===== src/rtl/nibbler_ram_arbiter.sv =====
// -----------------------------------------------------------------------------
// nibbler_ram_arbiter
//
// Shares the Nibbler's single 4096x4 data RAM between the CPU data port and a
// host/debug port. The host can load, inspect and patch RAM while the core is
// running. At most one access is granted per cycle. Read data coming back from
// the RAM (valid the cycle after the access) is steered to whichever port
// issued that read.
//
// Arbitration:
//   - a lone request always wins
//   - on contention the port that was not granted last wins (round-robin)
//   - a locked host that won last keeps the RAM while its burst count is
//     below MAX_BURST, so the CPU waits at most MAX_BURST cycles
//
// Ports:
//   clock, reset                   single clock, synchronous active-high reset
//   cpu_req/cpu_we/cpu_addr/
//   cpu_wdata                      CPU request (held until cpu_gnt)
//   cpu_gnt                        CPU access accepted this cycle (comb)
//   cpu_rvalid/cpu_rdata           CPU read return, one cycle after grant
//   host_req/host_we/host_lock/
//   host_addr/host_wdata           host request (held until host_gnt)
//   host_gnt                       host access accepted this cycle (comb)
//   host_rvalid/host_rdata         host read return, one cycle after grant
//   ram_cs/ram_we/ram_addr/
//   ram_wdata                      RAM macro drive, muxed from the winner
//   ram_rdata                      RAM read data, valid cycle after a read
//   conflict_cnt                   saturating count of contention cycles
// -----------------------------------------------------------------------------
module nibbler_ram_arbiter #(
    parameter int ADDR_W    = 12,
    parameter int DATA_W    = 4,
    parameter int MAX_BURST = 8
) (
    input  logic              clock,
    input  logic              reset,

    input  logic              cpu_req,
    input  logic              cpu_we,
    input  logic [ADDR_W-1:0] cpu_addr,
    input  logic [DATA_W-1:0] cpu_wdata,
    output logic              cpu_gnt,
    output logic              cpu_rvalid,
    output logic [DATA_W-1:0] cpu_rdata,

    input  logic              host_req,
    input  logic              host_we,
    input  logic              host_lock,
    input  logic [ADDR_W-1:0] host_addr,
    input  logic [DATA_W-1:0] host_wdata,
    output logic              host_gnt,
    output logic              host_rvalid,
    output logic [DATA_W-1:0] host_rdata,

    output logic              ram_cs,
    output logic              ram_we,
    output logic [ADDR_W-1:0] ram_addr,
    output logic [DATA_W-1:0] ram_wdata,
    input  logic [DATA_W-1:0] ram_rdata,

    output logic [7:0]        conflict_cnt
);

    // Width of the burst counter: must be able to hold MAX_BURST itself.
    localparam int BURST_W = $clog2(MAX_BURST + 1);
    localparam logic [BURST_W-1:0] BURST_MAX = BURST_W'(MAX_BURST);

    // Owner encoding, shared by last_winner and rd_owner.
    localparam logic [0:0] WIN_CPU  = 1'b0;
    localparam logic [0:0] WIN_HOST = 1'b1;

    localparam logic [7:0] CONFLICT_MAX = 8'hFF;

    // -------------------------------------------------------------------------
    // State
    // -------------------------------------------------------------------------
    logic [0:0]         last_winner_q, last_winner_d;
    logic [BURST_W-1:0] burst_cnt_q,   burst_cnt_d;
    logic               rd_pending_q,  rd_pending_d;
    logic [0:0]         rd_owner_q,    rd_owner_d;
    logic [DATA_W-1:0]  cpu_rdata_q,   cpu_rdata_d;
    logic [DATA_W-1:0]  host_rdata_q,  host_rdata_d;
    logic [7:0]         conflict_cnt_q, conflict_cnt_d;

    // -------------------------------------------------------------------------
    // Internal combinational signals
    // -------------------------------------------------------------------------
    logic cpu_win;
    logic host_win;
    logic both_req;
    logic host_keeps_bus;
    logic win_we;
    logic cpu_ret;
    logic host_ret;

    assign both_req = cpu_req & host_req;

    // A locked host holds the bus only if it won last time and has not yet
    // used up its burst allowance; otherwise plain round-robin applies.
    assign host_keeps_bus = host_lock
                          & (last_winner_q == WIN_HOST)
                          & (burst_cnt_q < BURST_MAX);

    // -------------------------------------------------------------------------
    // Grant decision. Grants are forced low during reset so nothing reaches
    // the RAM while the block is being initialised.
    // -------------------------------------------------------------------------
    always_comb begin
        cpu_win  = 1'b0;
        host_win = 1'b0;
        if (!reset) begin
            if (both_req) begin
                if (host_keeps_bus) begin
                    host_win = 1'b1;
                end else if (last_winner_q == WIN_HOST) begin
                    cpu_win = 1'b1;
                end else begin
                    host_win = 1'b1;
                end
            end else if (cpu_req) begin
                cpu_win = 1'b1;
            end else if (host_req) begin
                host_win = 1'b1;
            end
        end
    end

    assign cpu_gnt  = cpu_win;
    assign host_gnt = host_win;

    // -------------------------------------------------------------------------
    // RAM drive: everything comes from the winner, and the bus is parked at
    // zero when nobody is granted.
    // -------------------------------------------------------------------------
    always_comb begin
        ram_cs    = 1'b0;
        ram_we    = 1'b0;
        ram_addr  = '0;
        ram_wdata = '0;
        win_we    = 1'b0;
        if (cpu_win) begin
            ram_cs    = 1'b1;
            ram_we    = cpu_we;
            ram_addr  = cpu_addr;
            ram_wdata = cpu_wdata;
            win_we    = cpu_we;
        end else if (host_win) begin
            ram_cs    = 1'b1;
            ram_we    = host_we;
            ram_addr  = host_addr;
            ram_wdata = host_wdata;
            win_we    = host_we;
        end
    end

    // -------------------------------------------------------------------------
    // Read return. The RAM presents data the cycle after a read access, so
    // the owner recorded at the grant edge selects which port sees it. The
    // returned value passes straight through in the valid cycle and is then
    // captured so each port's rdata holds its last value afterwards. During
    // reset both returns are suppressed so a read granted just before reset
    // never surfaces.
    // -------------------------------------------------------------------------
    assign cpu_ret  = rd_pending_q & (rd_owner_q == WIN_CPU)  & ~reset;
    assign host_ret = rd_pending_q & (rd_owner_q == WIN_HOST) & ~reset;

    assign cpu_rvalid  = cpu_ret;
    assign host_rvalid = host_ret;

    always_comb begin
        cpu_rdata  = cpu_rdata_q;
        host_rdata = host_rdata_q;
        if (reset) begin
            cpu_rdata  = '0;
            host_rdata = '0;
        end else begin
            if (cpu_ret) begin
                cpu_rdata = ram_rdata;
            end
            if (host_ret) begin
                host_rdata = ram_rdata;
            end
        end
    end

    assign conflict_cnt = reset ? 8'h00 : conflict_cnt_q;

    // -------------------------------------------------------------------------
    // Next-state logic. Arbitration state only moves on a grant; with no
    // grant the winner history and burst count are left alone.
    // -------------------------------------------------------------------------
    always_comb begin
        last_winner_d  = last_winner_q;
        burst_cnt_d    = burst_cnt_q;
        rd_pending_d   = 1'b0;
        rd_owner_d     = rd_owner_q;
        cpu_rdata_d    = cpu_rdata_q;
        host_rdata_d   = host_rdata_q;
        conflict_cnt_d = conflict_cnt_q;

        if (cpu_win) begin
            last_winner_d = WIN_CPU;
            burst_cnt_d   = '0;
        end else if (host_win) begin
            last_winner_d = WIN_HOST;
            if (host_lock) begin
                burst_cnt_d = (burst_cnt_q == BURST_MAX)
                            ? BURST_MAX
                            : burst_cnt_q + BURST_W'(1);
            end else begin
                burst_cnt_d = '0;
            end
        end

        // Any granted read arms a return for the following cycle.
        if ((cpu_win | host_win) && !win_we) begin
            rd_pending_d = 1'b1;
            rd_owner_d   = cpu_win ? WIN_CPU : WIN_HOST;
        end

        if (cpu_ret) begin
            cpu_rdata_d = ram_rdata;
        end
        if (host_ret) begin
            host_rdata_d = ram_rdata;
        end

        if (both_req && (conflict_cnt_q != CONFLICT_MAX)) begin
            conflict_cnt_d = conflict_cnt_q + 8'd1;
        end
    end

    // -------------------------------------------------------------------------
    // State registers. Reset leaves last_winner at HOST so the CPU takes the
    // first contended cycle, and drops any read still in flight.
    // -------------------------------------------------------------------------
    always_ff @(posedge clock) begin
        if (reset) begin
            last_winner_q  <= WIN_HOST;
            burst_cnt_q    <= '0;
            rd_pending_q   <= 1'b0;
            rd_owner_q     <= WIN_CPU;
            cpu_rdata_q    <= '0;
            host_rdata_q   <= '0;
            conflict_cnt_q <= '0;
        end else begin
            last_winner_q  <= last_winner_d;
            burst_cnt_q    <= burst_cnt_d;
            rd_pending_q   <= rd_pending_d;
            rd_owner_q     <= rd_owner_d;
            cpu_rdata_q    <= cpu_rdata_d;
            host_rdata_q   <= host_rdata_d;
            conflict_cnt_q <= conflict_cnt_d;
        end
    end

endmodule


===== config.mk =====
export PLATFORM = ihp-sg13g2
export DESIGN_NAME = nibbler_ram_arbiter
export DESIGN_NICKNAME = d
export VERILOG_FILES = /design/src/rtl/nibbler_ram_arbiter.sv
export SDC_FILE = /design/constraint.sdc
export NUM_CORES = 1
export LEC_CHECK = 0
export ABC_CLOCK_PERIOD_IN_PS = 850
export BUFFER_PORTS_ARGS = -buffer_cell sg13g2_buf_4
export CAP_MARGIN = 5
export CELL_PAD_IN_SITES_DETAIL_PLACEMENT = 0
export CELL_PAD_IN_SITES_GLOBAL_PLACEMENT = 2
export CORE_UTILIZATION = 26
export CTS_BUF_LIST = sg13g2_buf_4 sg13g2_buf_8
export CTS_CLUSTER_SIZE = 7
export DETAILED_ROUTE_END_ITERATION = 8
export PLACE_DENSITY = 0.78
export REMOVE_ABC_BUFFERS = 1
export SYNTH_ARGS = -nofsm -noshare
export SYNTH_HDL_FRONTEND = slang
export SYNTH_SLANG_ARGS = --single-unit

===== constraint.sdc =====
create_clock -name clock -period 0.85 [get_ports clock]
set_input_delay 0.0425 -clock clock [delete_from_list [all_inputs] [get_ports clock]]
set_output_delay 0.0425 -clock clock [all_outputs]
set_load 0.05 [all_outputs]

* Word-level counts from Yosys, hierarchy flattened *
Cells that the tools add are included.

word-level totals
  flip-flop bits (word level) = 23
  input port bits = 43

operators by class
  add/sub/neg operators = 2
  $lt $le $gt $ge = 1
  equal/unequal tests = 2
  mux-type cells = 30
  bitwise gates (word level) = 10
  reductions and logical operators = 5

operators by type and width
  kind                                                           count
  4-bit 2-to-1 mux                                               8
  12-bit 2-to-1 mux                                              2
  1-bit 2-to-1 mux                                               19
  8-bit by 1-bit adder with 8-bit output, second input constant  1
  8-bit 2-to-1 mux                                               1
  8-bit != test, second input constant                           1
  1-bit bitwise AND                                              7
  4-bit by 1-bit adder with 4-bit output, second input constant  1
  4-bit == test, second input constant                           1
  4-bit less-than comparator, second input constant              1
  1-bit logical AND                                              2
  1-bit NOT                                                      2
  2-bit nonzero test                                             1
  2-bit OR reduction                                             1
  1-bit zero test                                                1
  1-bit bitwise OR                                               1

* Depth between registers and ports, before layout *
Gate-level depths: netlist (run 1).

  depth after elaboration = 10
  mapped depth = 6
  gate-level depth less buffers = 4

* Worst setup path before layout (run 1) *
OpenSTA, ideal clock, no wires.

  path kind = flip-flop to flip-flop
  from = register rd_pending_q
  to = register cpu_rdata_q[0]
  data arrival time = 1,008 ps
  slack = -439 ps
  cell stages (with the launch flop) = 5
  buffers on the path = 1
  period minus slack after synthesis = 1,289 ps
  cell sequence = dfrbpq_1 nor2b_1 and2_1 buf_1 o21ai_1

on the way
  cells in the longest elaborated chain, start to end = 4

ends and longest elaborated chain
  item                             RTL line  text
  from (decl)                      80        logic rd_pending_q, rd_pending_d;
  from (signal assigned)           250       rd_pending_q <= rd_pending_d;
  1-bit bitwise AND (2 in series)  165       assign cpu_ret = rd_pending_q & (rd_owner_q == WIN_CPU) & ~reset;
  named net cpu_rvalid             44        output logic cpu_rvalid,
  4-bit 2-to-1 mux (2 in series)   n/a
  named net cpu_rdata[0]           45        output logic [DATA_W-1:0] cpu_rdata,
  to (signal assigned)             252       cpu_rdata_q <= cpu_rdata_d;
  to (decl)                        82        logic [DATA_W-1:0] cpu_rdata_q, cpu_rdata_d;

The timed path passes the listed nets, and every way through them passes these cells.
A chain may end at the register's enable or synchronous reset.

* Worst setup path in the final report (run 1) *
  from = register burst_cnt_q[3]
  to = output ram_addr[6]

on the way
  cells in the longest elaborated chain, start to end = 7
  elaborated cells between the ends (all ways) = 10
  classes of those cells = order compare (1); mux (8); bitwise (1)

ends and longest elaborated chain
  item                          RTL line  text
  from (decl)                   79        logic [BURST_W-1:0] burst_cnt_q, burst_cnt_d;
  from (signal assigned)        249       burst_cnt_q <= burst_cnt_d;
  4-bit less-than comparator *  103       & (burst_cnt_q < BURST_MAX);
  1-bit bitwise AND *           103
  1-bit 2-to-1 mux              114       if (host_keeps_bus) begin
  1-bit 2-to-1 mux              113       if (both_req) begin
  1-bit 2-to-1 mux              112       if (!reset) begin
  12-bit 2-to-1 mux             148       end else if (host_win) begin
  12-bit 2-to-1 mux *           142       if (cpu_win) begin
  to (decl)                     58        output logic [ADDR_W-1:0] ram_addr,

Mark *: on every way between the ends. The rest lies on a longest branch, timed or not.

==> impl_metrics.toml, run 1 <==
[outcome]
outcome = "finished, violations left"
violations = "setup timing"

[timing]
final.period_utilization_pct = 133
rsz_0062_raised_after_global_routing = "true"
max-slew-margin-rel_pct = 91.0
tightestPinTransition_ns = 0.227
setup_ws_ns = -0.283
finClkSkew_ns = 0.00469
final-max-slew-violation-count = 0
drv_fanout = 0
fmaxAchievable_ghz = 0.882
min_period_ns = 1.13
finalSetupViolations = 38
whs_ns = 0.0468
report.final.hold_viol_count = 0

[cells_and_area]
post_route_cells_drive_above_1_share_pct = 41.7
areaGrowthSynthToFinish_pct = 83.2
fillers = 617
finish.net_count = 389
finish.utilization_pct = 49.5
insertedDiodeCount = 0
final_cell_count_no_fill = 345

[logic_synthesis]
yosysUniqueCellTypes = 27
yosys_warnings = 1
syn_area_mm2 = 0.00269
synth_top_cell_by_area = "sg13g2_dfrbpq_1"
count_of_state_elements_after_synthesis = 23
share_of_the_synthesized_area_in_the_top_cell_type_pct = 41.9
synth_top_cells_by_area = "sg13g2_dfrbpq_1 42%, sg13g2_a21o_1 9.4%, sg13g2_nor3_1 8.8%, sg13g2_inv_1 5.3%, sg13g2_mux2_1 4.7%"
synth_commonest_cells = "26 x sg13g2_inv_1, 26 x sg13g2_nor3_1, 23 x sg13g2_dfrbpq_1, 20 x sg13g2_a21o_1, 13 x sg13g2_nor2b_1"
synth_area_per_cell_um2 = 14.2
synth_flop_cell = "sg13g2_dfrbpq_1"
syn_inst = 189
ys_seq_area_share_pct = 41.9

[setup_path]
critical_path.max_fanout = 8
worst_setup_path_endpoint = "ram_addr[6]"
timing.critical_path.to_type = "output pin"
critPathRequiredTime_ns = 0.81
worstReg2RegEnd = "burst_cnt_q[2]$_SDFFE_PP0P_"
r2r.worst_path.cells = 6
worst_setup_path_start_kind = "flip-flop"
worstReg2RegStart = "burst_cnt_q[3]$_SDFFE_PP0P_"
worstSetupPathType = "flip-flop to output pin"
regToRegSetupSlack_ns = -0.07
crit_path_start = "burst_cnt_q[3]$_SDFFE_PP0P_"
worstPathArrival_ns = 1.09

[routing]
route.final.wire_length_mm = 7.60
detailedRoute.firstIterationViolations = 59
viasPerCell = 4.83
drc_errors = 0
via_count = 1666
drt-pass1-iter-count = 4
avgRoutedWirePerCell_um = 22.0
drtAntennaViolNets = 0

[die]
start_util_pct = 27.0
die_height_um = 137
die_area_mm2 = 0.0187
die_outline_width_um = 137
ios = 81
floorplan.core_area_mm2 = 0.00995
num_rows = 26
taps = 0

[power]
power-per-cell-area_mw_per_mm2 = 530
clockPowerShare_pct = 17.8
power.switching_mw = 0.570
logic_pwr_share_pct = 25.0
totalPowerFinal_mw = 2.61
cellLeakagePower_nw = 350
pwr-share-seq_pct = 57.2
power_report.internal_total_mw = 2.04
vdd_ir_drop_max_mv = 5.47
netSwitchingFraction_pct = 21.8

[place]
detailed_place_hpwl_mm = 5.98
pre_cts_slack_ns = -0.106
number_of_cells_in_the_design_after_placement = 322
port_buffers = 80
globalplace.congestion = 0.576

[clocking]
postCtsHoldBufs = 0
cts_tree = "built"
cts.clk_slew.worst_paths_ns = 0.05
tritoncts_num_sinks = 23
htree_num_levels = 2
cts_made_buffers = 5
cts_max_path_buffers = 2
cts-root-buf = "sg13g2_buf_4"
worst_skew_pair.late_latency_ns = 0.19

[global_route]
grt_pass1_vias = 1817
grt_pass1_wl_mm = 11.9
antenna_found_initial = 0
grt_max_degree = 9
gr-usage-all-layers_pct = 5.74
globalRoute.totalOverflow = 0

[min_path]
worstHoldPathType = "input pin to flip-flop"
min-delay-start = "cpu_we"

[flow_run]
drv_cap = 0
## area by class of cell
cell class                      instances  area (um^2)  share of cell area [%]
Inverter                               27          156                    3.17
Timing Repair Buffer                  138         1920                    39.0
Tie cell                               23          167                    3.39
Multi-Input combinational cell        128         1480                    30.0
Clock buffer                            5         72.6                    1.47
Sequential cell                        23         1130                    22.9
Clock inverter                          1         5.44                   0.110
## power groups by stage
stage                     Sequential, mW  Combinational, mW  Clock (mW)
after floorplan                     1.52              0.246           0
after global placement              1.51              0.539           0
after detailed placement            1.51              0.539           0
after CTS                           1.49              0.630       0.496
after global routing                1.49              0.701       0.537
final                               1.50              0.654       0.465
## metal layers
| metal | routed length (um) | track usage [%] | up-vias |
|---|---|---|---|
| Metal5 | 0 | 0 | - |
| Metal4 | 0 | 0 | 0 |
| Metal3 | 3580 | 9.78 | 0 |
| Metal2 | 4010 | 13.6 | 722 |
| Metal1 | - | - | 944 |
## stage by stage
step	setup TNS [ns]	area [um^2]
6_report	-6.00	4930
5_1_grt	-9.63	4930
4_1_cts	-6.59	4770
3_5_place_dp	-1.91	4260
3_3_place_gp	-1.28	4260
2_1_floorplan	-10.80	2760
## worst min-delay path by stage
stage                                                end  slack, ns  cells past startpoint
after CTS                         cpu_rdata_q[2]$_DFF_P_       0.04                      3
after global placement            cpu_rdata_q[3]$_DFF_P_       0.24                      3
after floorplan           conflict_cnt_q[6]$_SDFFE_PP0P_        0.1                      1
final                            rd_owner_q$_SDFFE_PP0P_       0.05                      3
after global routing              cpu_rdata_q[2]$_DFF_P_       0.03                      3
after detailed placement          cpu_rdata_q[3]$_DFF_P_       0.25                      3
## sequential cells by signal (all words and copies together) (netlist names)
register and count:
last_winner_q 1, burst_cnt_q 4, conflict_cnt_q 8, rd_owner_q 1, rd_pending_q 1, cpu_rdata_q 4, host_rdata_q 4
## worst max-delay path: stages (launching register included)
cell and delay, ns:
sg13g2_dfrbpq_1 0.18, sg13g2_nand2b_2 0.12, sg13g2_a21o_2 0.18, sg13g2_buf_4 0.11
sg13g2_nor3_1 0.10, sg13g2_a21o_1 0.12, sg13g2_buf_8 0.09
## logic make-up after synthesis
logic type	after synthesis	synth area share, %
other cells	1	0.270
compound gates	40	16.9
mux	7	4.72
simple gates	81	27.3
buf+inv	37	8.97
flops	23	41.9
## repair_timing
item                       4_1_cts  5_1_grt
setup endpoints to repair       43       51
pin swaps                       16       15
gates resized for setup         47       30
setup buffers                   17        8
## placed cells by master (no fill, tap or decap), types with 2 or more instances in the layout
cell type and count:
sg13g2_buf_4 61, sg13g2_buf_1 39, sg13g2_buf_8 30, sg13g2_inv_1 25, sg13g2_tiehi 23, sg13g2_dfrbpq_1 21
sg13g2_a21o_1 19, sg13g2_nor3_2 16, sg13g2_buf_2 13, sg13g2_nor3_1 11, sg13g2_nor2b_1 9, sg13g2_a21oi_1 8
sg13g2_nand2_1 8, sg13g2_o21ai_1 7, sg13g2_mux2_1 7, sg13g2_nor2_1 7, sg13g2_nand2b_1 5, sg13g2_nor2b_2 4
sg13g2_nand2_2 4, sg13g2_nor2_2 3, sg13g2_nand3b_1 3, sg13g2_and2_2 2, sg13g2_inv_2 2, sg13g2_a21oi_2 2
sg13g2_nand4_1 2, sg13g2_nand3_1 2, sg13g2_a221oi_1 2, sg13g2_dfrbpq_2 2
Power figures use the tool's default switching activity.
==> run 2: changes to the inputs <==
--- a/config.mk
+++ b/config.mk
@@ -16,6 +16,7 @@
 export DETAILED_ROUTE_END_ITERATION = 8
 export PLACE_DENSITY = 0.78
 export REMOVE_ABC_BUFFERS = 1
+export SETUP_SLACK_MARGIN = 0.3
 export SYNTH_ARGS = -nofsm -noshare
 export SYNTH_HDL_FRONTEND = slang
 export SYNTH_SLANG_ARGS = --single-unit
==> run 2 against run 1 <==
Against the previous run: largest cell class unchanged; wire length grew 4.1%; sequential cell count is the same; critical path type unchanged; non-clock buffer count grew 23; critical path depth is the same; sequential share of layout area shrank 1.4 points; the run still ends with setup timing unresolved; total power grew 1.4%; global-route usage grew 0.083 points; sequential power is essentially flat; count of clock-buffer cells in the layout is the same; final area grew 7.2%; final cell count grew 6.7%.
==> impl_metrics.toml, run 2 (synthesis results as in run 1) <==
[routing]
drc_errors = 0
drtAntennaViolNets = 0
detailedRoute.firstIterationViolations = 81
via_count = 1742
viasPerCell = 4.73
avgRoutedWirePerCell_um = 21.5
route.final.wire_length_mm = 7.91
drt-pass1-iter-count = 4

[setup_path]
critical-path-max-stage-delay_ns = 0.18
worst_setup_path_start_kind = "flip-flop"
regToRegSetupSlack_ns = -0.15
r2r.worst_path.cells = 7
critPathRequiredTime_ns = 0.81
worstPathArrival_ns = 1.09
critPathTopFamily = "compound AO/OA/AOI/OAI gates"
worst_path_max_delay_cell = "sg13g2_dfrbpq_1"
worstReg2RegEnd = "burst_cnt_q[2]$_SDFFE_PP0P_"
worstReg2RegStart = "burst_cnt_q[3]$_SDFFE_PP0P_"
path_cells = "nand2b_2 > a21o_2 > buf_4 > nor3_1 > a21o_1 > buf_8"
critical_path.max_fanout = 8
timing.critical_path.to_type = "output pin"
worstSetupPathType = "flip-flop to output pin"
critical_path.n_buffers_inverters = 2

[power]
power-per-cell-area_mw_per_mm2 = 501
totalPowerFinal_mw = 2.65
cellLeakagePower_nw = 338
vdd_ir_drop_max_mv = 5.28

[place]
port_buffers = 80
globalplace.congestion = 0.576
pre_cts_slack_ns = -0.106
number_of_cells_in_the_design_after_placement = 322
detailed_place_hpwl_mm = 5.98

[die]
die_area_mm2 = 0.0187
floorplan.core_area_mm2 = 0.00995
taps = 0
die_height_um = 137
die_outline_width_um = 137
ios = 81
num_rows = 26
start_util_pct = 27.0

[cells_and_area]
areaGrowthSynthToFinish_pct = 96.4
insertedDiodeCount = 0
finish.utilization_pct = 53.1
final_cell_count_no_fill = 368
finish.net_count = 412
post_route_cells_drive_above_1_share_pct = 45.9
final_cell_mix = "55 x sg13g2_buf_4, 51 x sg13g2_buf_1, 41 x sg13g2_buf_8"
largest_register = "conflict_cnt_q"
layout_commonest_cell = "sg13g2_buf_4"
fillers = 584
largest_reg_flops = 8

[clocking]
cts_max_path_buffers = 2
htree_num_levels = 2
tritoncts_num_sinks = 23
cts_tree = "built"
postCtsHoldBufs = 0
worst_skew_pair.late_latency_ns = 0.19
cts_made_buffers = 5
cts-root-buf = "sg13g2_buf_4"
cts.clk_slew.worst_paths_ns = 0.05

[timing]
max-slew-margin-rel_pct = 91.0
fmaxAchievable_ghz = 0.880
report.final.hold_viol_count = 0
min_period_ns = 1.14
finalSetupViolations = 44
rsz_0062_raised_after_global_routing = "true"
drv_fanout = 0
setup_ws_ns = -0.287
tns_ns = -6.54
final-max-slew-violation-count = 0
finClkSkew_ns = 0.00440
tightestPinTransition_ns = 0.226
final.period_utilization_pct = 134

[min_path]
min-delay-start = "ram_rdata[2]"
worstHoldPathType = "input pin to flip-flop"
hold_depth = 3
worst_hold_path.endpoint = "cpu_rdata_q[2]$_DFF_P_"

[global_route]
grt_pass1_wl_mm = 12.1
antenna_found_initial = 0
gr-usage-all-layers_pct = 5.83
globalRoute.totalOverflow = 0
grt_pass1_vias = 1855
grt_max_degree = 9

[outcome]
violations = "setup timing"
outcome = "finished, violations left"

[flow_run]
drv_cap = 0
[run 2: worst max-delay path by stage]
stage	cells past startpoint	to	startpoint	slack, ns
2_1_floorplan	4	ram_addr[0]	burst_cnt_q[3]$_SDFFE_PP0P_	-0.45
3_3_place_gp	4	conflict_cnt_q[4]$_SDFFE_PP0P_	conflict_cnt_q[4]$_SDFFE_PP0P_	-0.09
3_5_place_dp	6	ram_addr[5]	burst_cnt_q[3]$_SDFFE_PP0P_	-0.11
4_1_cts	6	ram_addr[10]	burst_cnt_q[3]$_SDFFE_PP0P_	-0.28
5_1_grt	6	ram_addr[8]	burst_cnt_q[3]$_SDFFE_PP0P_	-0.38
6_report	6	ram_addr[6]	burst_cnt_q[3]$_SDFFE_PP0P_	-0.29
[run 2: per-stage QoR]
stage	cell area, um^2	hold WS, ns
final	5290	0.0469
after global routing	5290	0.0341
after CTS	4990	0.0385
after detailed placement	4260	0.245
after global placement	4260	0.241
after floorplan	2760	0.0953
[run 2: where the power goes]
group / switching, mW / total, mW / internal [mW]
Combinational: 0.331 / 0.684 / 0.352
Sequential: 0.00548 / 1.50 / 1.49
Clock: 0.249 / 0.470 / 0.221
[run 2: area by class of cell]
cell class | instances | area, um^2 | area share, %
clock buffer | 5 | 72.6 | 1.37
timing repair buffer | 161 | 2240 | 42.3
sequential | 23 | 1140 | 21.5
clock inverter | 1 | 5.44 | 0.103
tie | 23 | 167 | 3.16
multi-input combinational | 128 | 1510 | 28.5
inverter | 27 | 160 | 3.02
[run 2: routing by layer]
metal   vias up  global-route usage, %  part of all wire, %  wire (um)
Metal5        -                      0                    0          0
Metal4        0                      0                  1.1         84
Metal3       17                   9.72                   46       3620
Metal2      737                   14.1                   53       4210
Metal1      988                      -                    -          -
[run 2: what timing repair did]
action,4_1_cts,5_1_grt
hold endpoints to repair,0,0
setup buffers,27,13
resized for setup,74,38
endpoints found under the setup margin,61,61
pin swaps,19,15
[run 2: worst register-to-register path, stage delays in order (launching register included)]
cell and delay, ns:
sg13g2_dfrbpq_1 0.18, sg13g2_nand2b_2 0.13, sg13g2_a21o_2 0.17, sg13g2_buf_1 0.08, sg13g2_buf_2 0.09, sg13g2_buf_8 0.08
sg13g2_o21ai_1 0.08, sg13g2_a21oi_1 0.07
==> run 3: changes to the inputs <==
--- a/config.mk
+++ b/config.mk
@@ -14,6 +14,7 @@
 export CTS_BUF_LIST = sg13g2_buf_4 sg13g2_buf_8
 export CTS_CLUSTER_SIZE = 7
 export DETAILED_ROUTE_END_ITERATION = 8
+export GPL_TIMING_DRIVEN = 0
 export PLACE_DENSITY = 0.78
 export REMOVE_ABC_BUFFERS = 1
 export SETUP_SLACK_MARGIN = 0.3
==> run 3 against run 2 <==
Against the previous run: core utilization is 0.35 points lower; sequential share of layout area up 0.24 points; highest routed layer unchanged; non-clock buffer count down 22; largest cell class unchanged; via count shrank 2.5%; the flow still finishes with violations (setup timing); critical path depth grew 1; register-to-register slack lost 0.10 ns; fmax is 0.27% lower.
==> impl_metrics.toml, run 3 (synthesis results as in run 1) <==
[timing]
final-max-slew-violation-count = 0
drv_fanout = 0
fmaxAchievable_ghz = 0.877
tightestPinTransition_ns = 0.236
final.period_utilization_pct = 134
min_period_ns = 1.14
report.final.hold_viol_count = 0
finClkSkew_ns = 0.00491
finalSetupViolations = 43
setup_ws_ns = -0.290
rsz_0062_raised_after_global_routing = "true"
max-slew-margin-rel_pct = 90.6

[routing]
drt-pass1-iter-count = 4
via_count = 1698
routed-wl-metal4_um = 55
detailedRoute.firstIterationViolations = 82
viasPerCell = 4.91
drc_errors = 0
drtAntennaViolNets = 0
avgRoutedWirePerCell_um = 22.6
wl_metal3_mm = 3.81
route.final.wire_length_mm = 7.82
routedLengthmetal2_mm = 3.95

[cells_and_area]
multi_input_gate_area_mm2 = 0.00155
final_cell_mix = "54 x sg13g2_buf_4, 45 x sg13g2_buf_8, 34 x sg13g2_buf_1"
post_route_cells_drive_above_1_share_pct = 49.1
insertedDiodeCount = 0
largest_reg_flops = 8
fillers = 602
flip_flop_and_latch_area_mm2 = 0.00114
finish.net_count = 390
final_cell_count_no_fill = 346
areaGrowthSynthToFinish_pct = 95.1
layout_commonest_cell = "sg13g2_buf_4"
largest_register = "conflict_cnt_q"

[clocking]
cts_made_buffers = 5
postCtsHoldBufs = 0
cts_max_path_buffers = 2
htree_num_levels = 2
tritoncts_num_sinks = 23
worst_skew_pair.late_latency_ns = 0.20
cts-root-buf = "sg13g2_buf_4"
cts_tree = "built"
cts.clk_slew.worst_paths_ns = 0.05

[outcome]
outcome = "finished, violations left"
violations = "setup timing"

[setup_path]
worst_setup_path_start_kind = "flip-flop"
worst_setup_path_endpoint = "ram_addr[7]"
critical_path.max_fanout = 8
worstSetupPathType = "flip-flop to output pin"
critPathRequiredTime_ns = 0.81
worstReg2RegStart = "burst_cnt_q[3]$_SDFFE_PP0P_"
crit_path_start = "burst_cnt_q[3]$_SDFFE_PP0P_"
r2r.worst_path.cells = 9
worstPathArrival_ns = 1.10
regToRegSetupSlack_ns = -0.25
worstReg2RegEnd = "rd_owner_q$_SDFFE_PP0P_"
timing.critical_path.to_type = "output pin"

[die]
num_rows = 26
taps = 0
die_height_um = 137
ios = 81
die_outline_width_um = 137
start_util_pct = 27.0
die_area_mm2 = 0.0187
floorplan.core_area_mm2 = 0.00995

[global_route]
gr-usage-all-layers_pct = 5.84
grt_pass1_wl_mm = 12.0
grt_pass1_vias = 1913
globalRoute.totalOverflow = 0
antenna_found_initial = 0
grt_max_degree = 9

[power]
vdd_ir_drop_max_mv = 5.79
cellLeakagePower_nw = 341
power-per-cell-area_mw_per_mm2 = 514

[place]
globalplace.congestion = 0.577
detailed_place_hpwl_mm = 5.78
number_of_cells_in_the_design_after_placement = 298
pre_cts_slack_ns = -0.329
port_buffers = 80

[min_path]
worstHoldPathType = "input pin to flip-flop"

[flow_run]
drv_cap = 0
## run 3: cell types whose count changed in the layout (fill, tap and decap cells not counted), moves of 3 or more
cell and change:
sg13g2_buf_2 -9, sg13g2_nor3_2 +6, sg13g2_dfrbpq_2 +3, sg13g2_nor3_1 -6, sg13g2_buf_1 -17, sg13g2_buf_8 +4
sg13g2_dfrbpq_1 -3
## run 3: cell type report
cell class                 count  area share, %
timing repair buffer         139           41.1
clock inverter                 1          0.104
multi-input combinational    128           29.5
clock buffer                   5           1.38
tie                           23           3.18
sequential                    23           21.8
inverter                      27           3.01
## run 3: worst max-delay path, cell delays in order, from the launching register on
cell             delay (ns)
sg13g2_dfrbpq_2        0.20
sg13g2_nand2b_2        0.12
sg13g2_a21o_1          0.13
sg13g2_buf_8           0.09
sg13g2_buf_8           0.09
sg13g2_nor3_2          0.07
sg13g2_a21o_1          0.10
sg13g2_buf_8           0.09
## run 3: stage by stage
| stage | TNS, ns | utilization [%] | hold WS, ns | total power, mW | cell area (um^2) |
|---|---|---|---|---|---|
| after floorplan | -10.80 | - | 0.0953 | 1.76 | 2760 |
| after global placement | -12.61 | 39.4 | 0.239 | 2.01 | 3920 |
| after detailed placement | -11.33 | 40.6 | 0.239 | 2.03 | 4040 |
| after CTS | -7.22 | 49.9 | 0.0296 | 2.65 | 4970 |
| after global routing | -11.15 | 52.8 | 0.0328 | 2.80 | 5250 |
| final | -7.81 | 52.8 | 0.0348 | 2.70 | 5250 |
## run 3: routing by layer
metal   vias up  part of all wire (%)  track usage [%]
Metal1      946                     -                -
Metal2      738                    51             13.0
Metal3       14                    49             10.6
Metal4        0                  0.70                0
Metal5        -                     0                0
## run 3: how the worst min path moves through the flow
stage / to / slack (ns) / cells past startpoint / startpoint
final: cpu_rdata_q[2]$_DFF_P_ / 0.03 / 3 / ram_rdata[2]
after global routing: cpu_rdata_q[2]$_DFF_P_ / 0.03 / 3 / ram_rdata[2]
after CTS: cpu_rdata_q[0]$_DFF_P_ / 0.03 / 3 / ram_rdata[0]
after detailed placement: cpu_rdata_q[0]$_DFF_P_ / 0.24 / 3 / ram_rdata[0]
after global placement: cpu_rdata_q[0]$_DFF_P_ / 0.24 / 3 / ram_rdata[0]
after floorplan: conflict_cnt_q[6]$_SDFFE_PP0P_ / 0.1 / 1 / reset
## run 3: what timing repair did
item / in CTS / in global routing
setup buffers: 31 / 11
resized for setup: 108 / 25
setup endpoints to repair: 61 / 61
pin swaps: 30 / 7
## run 3: where the power goes
part	internal (mW)	switching (mW)
Sequential	1.49	0.00867
Clock	0.221	0.249
Combinational	0.388	0.338
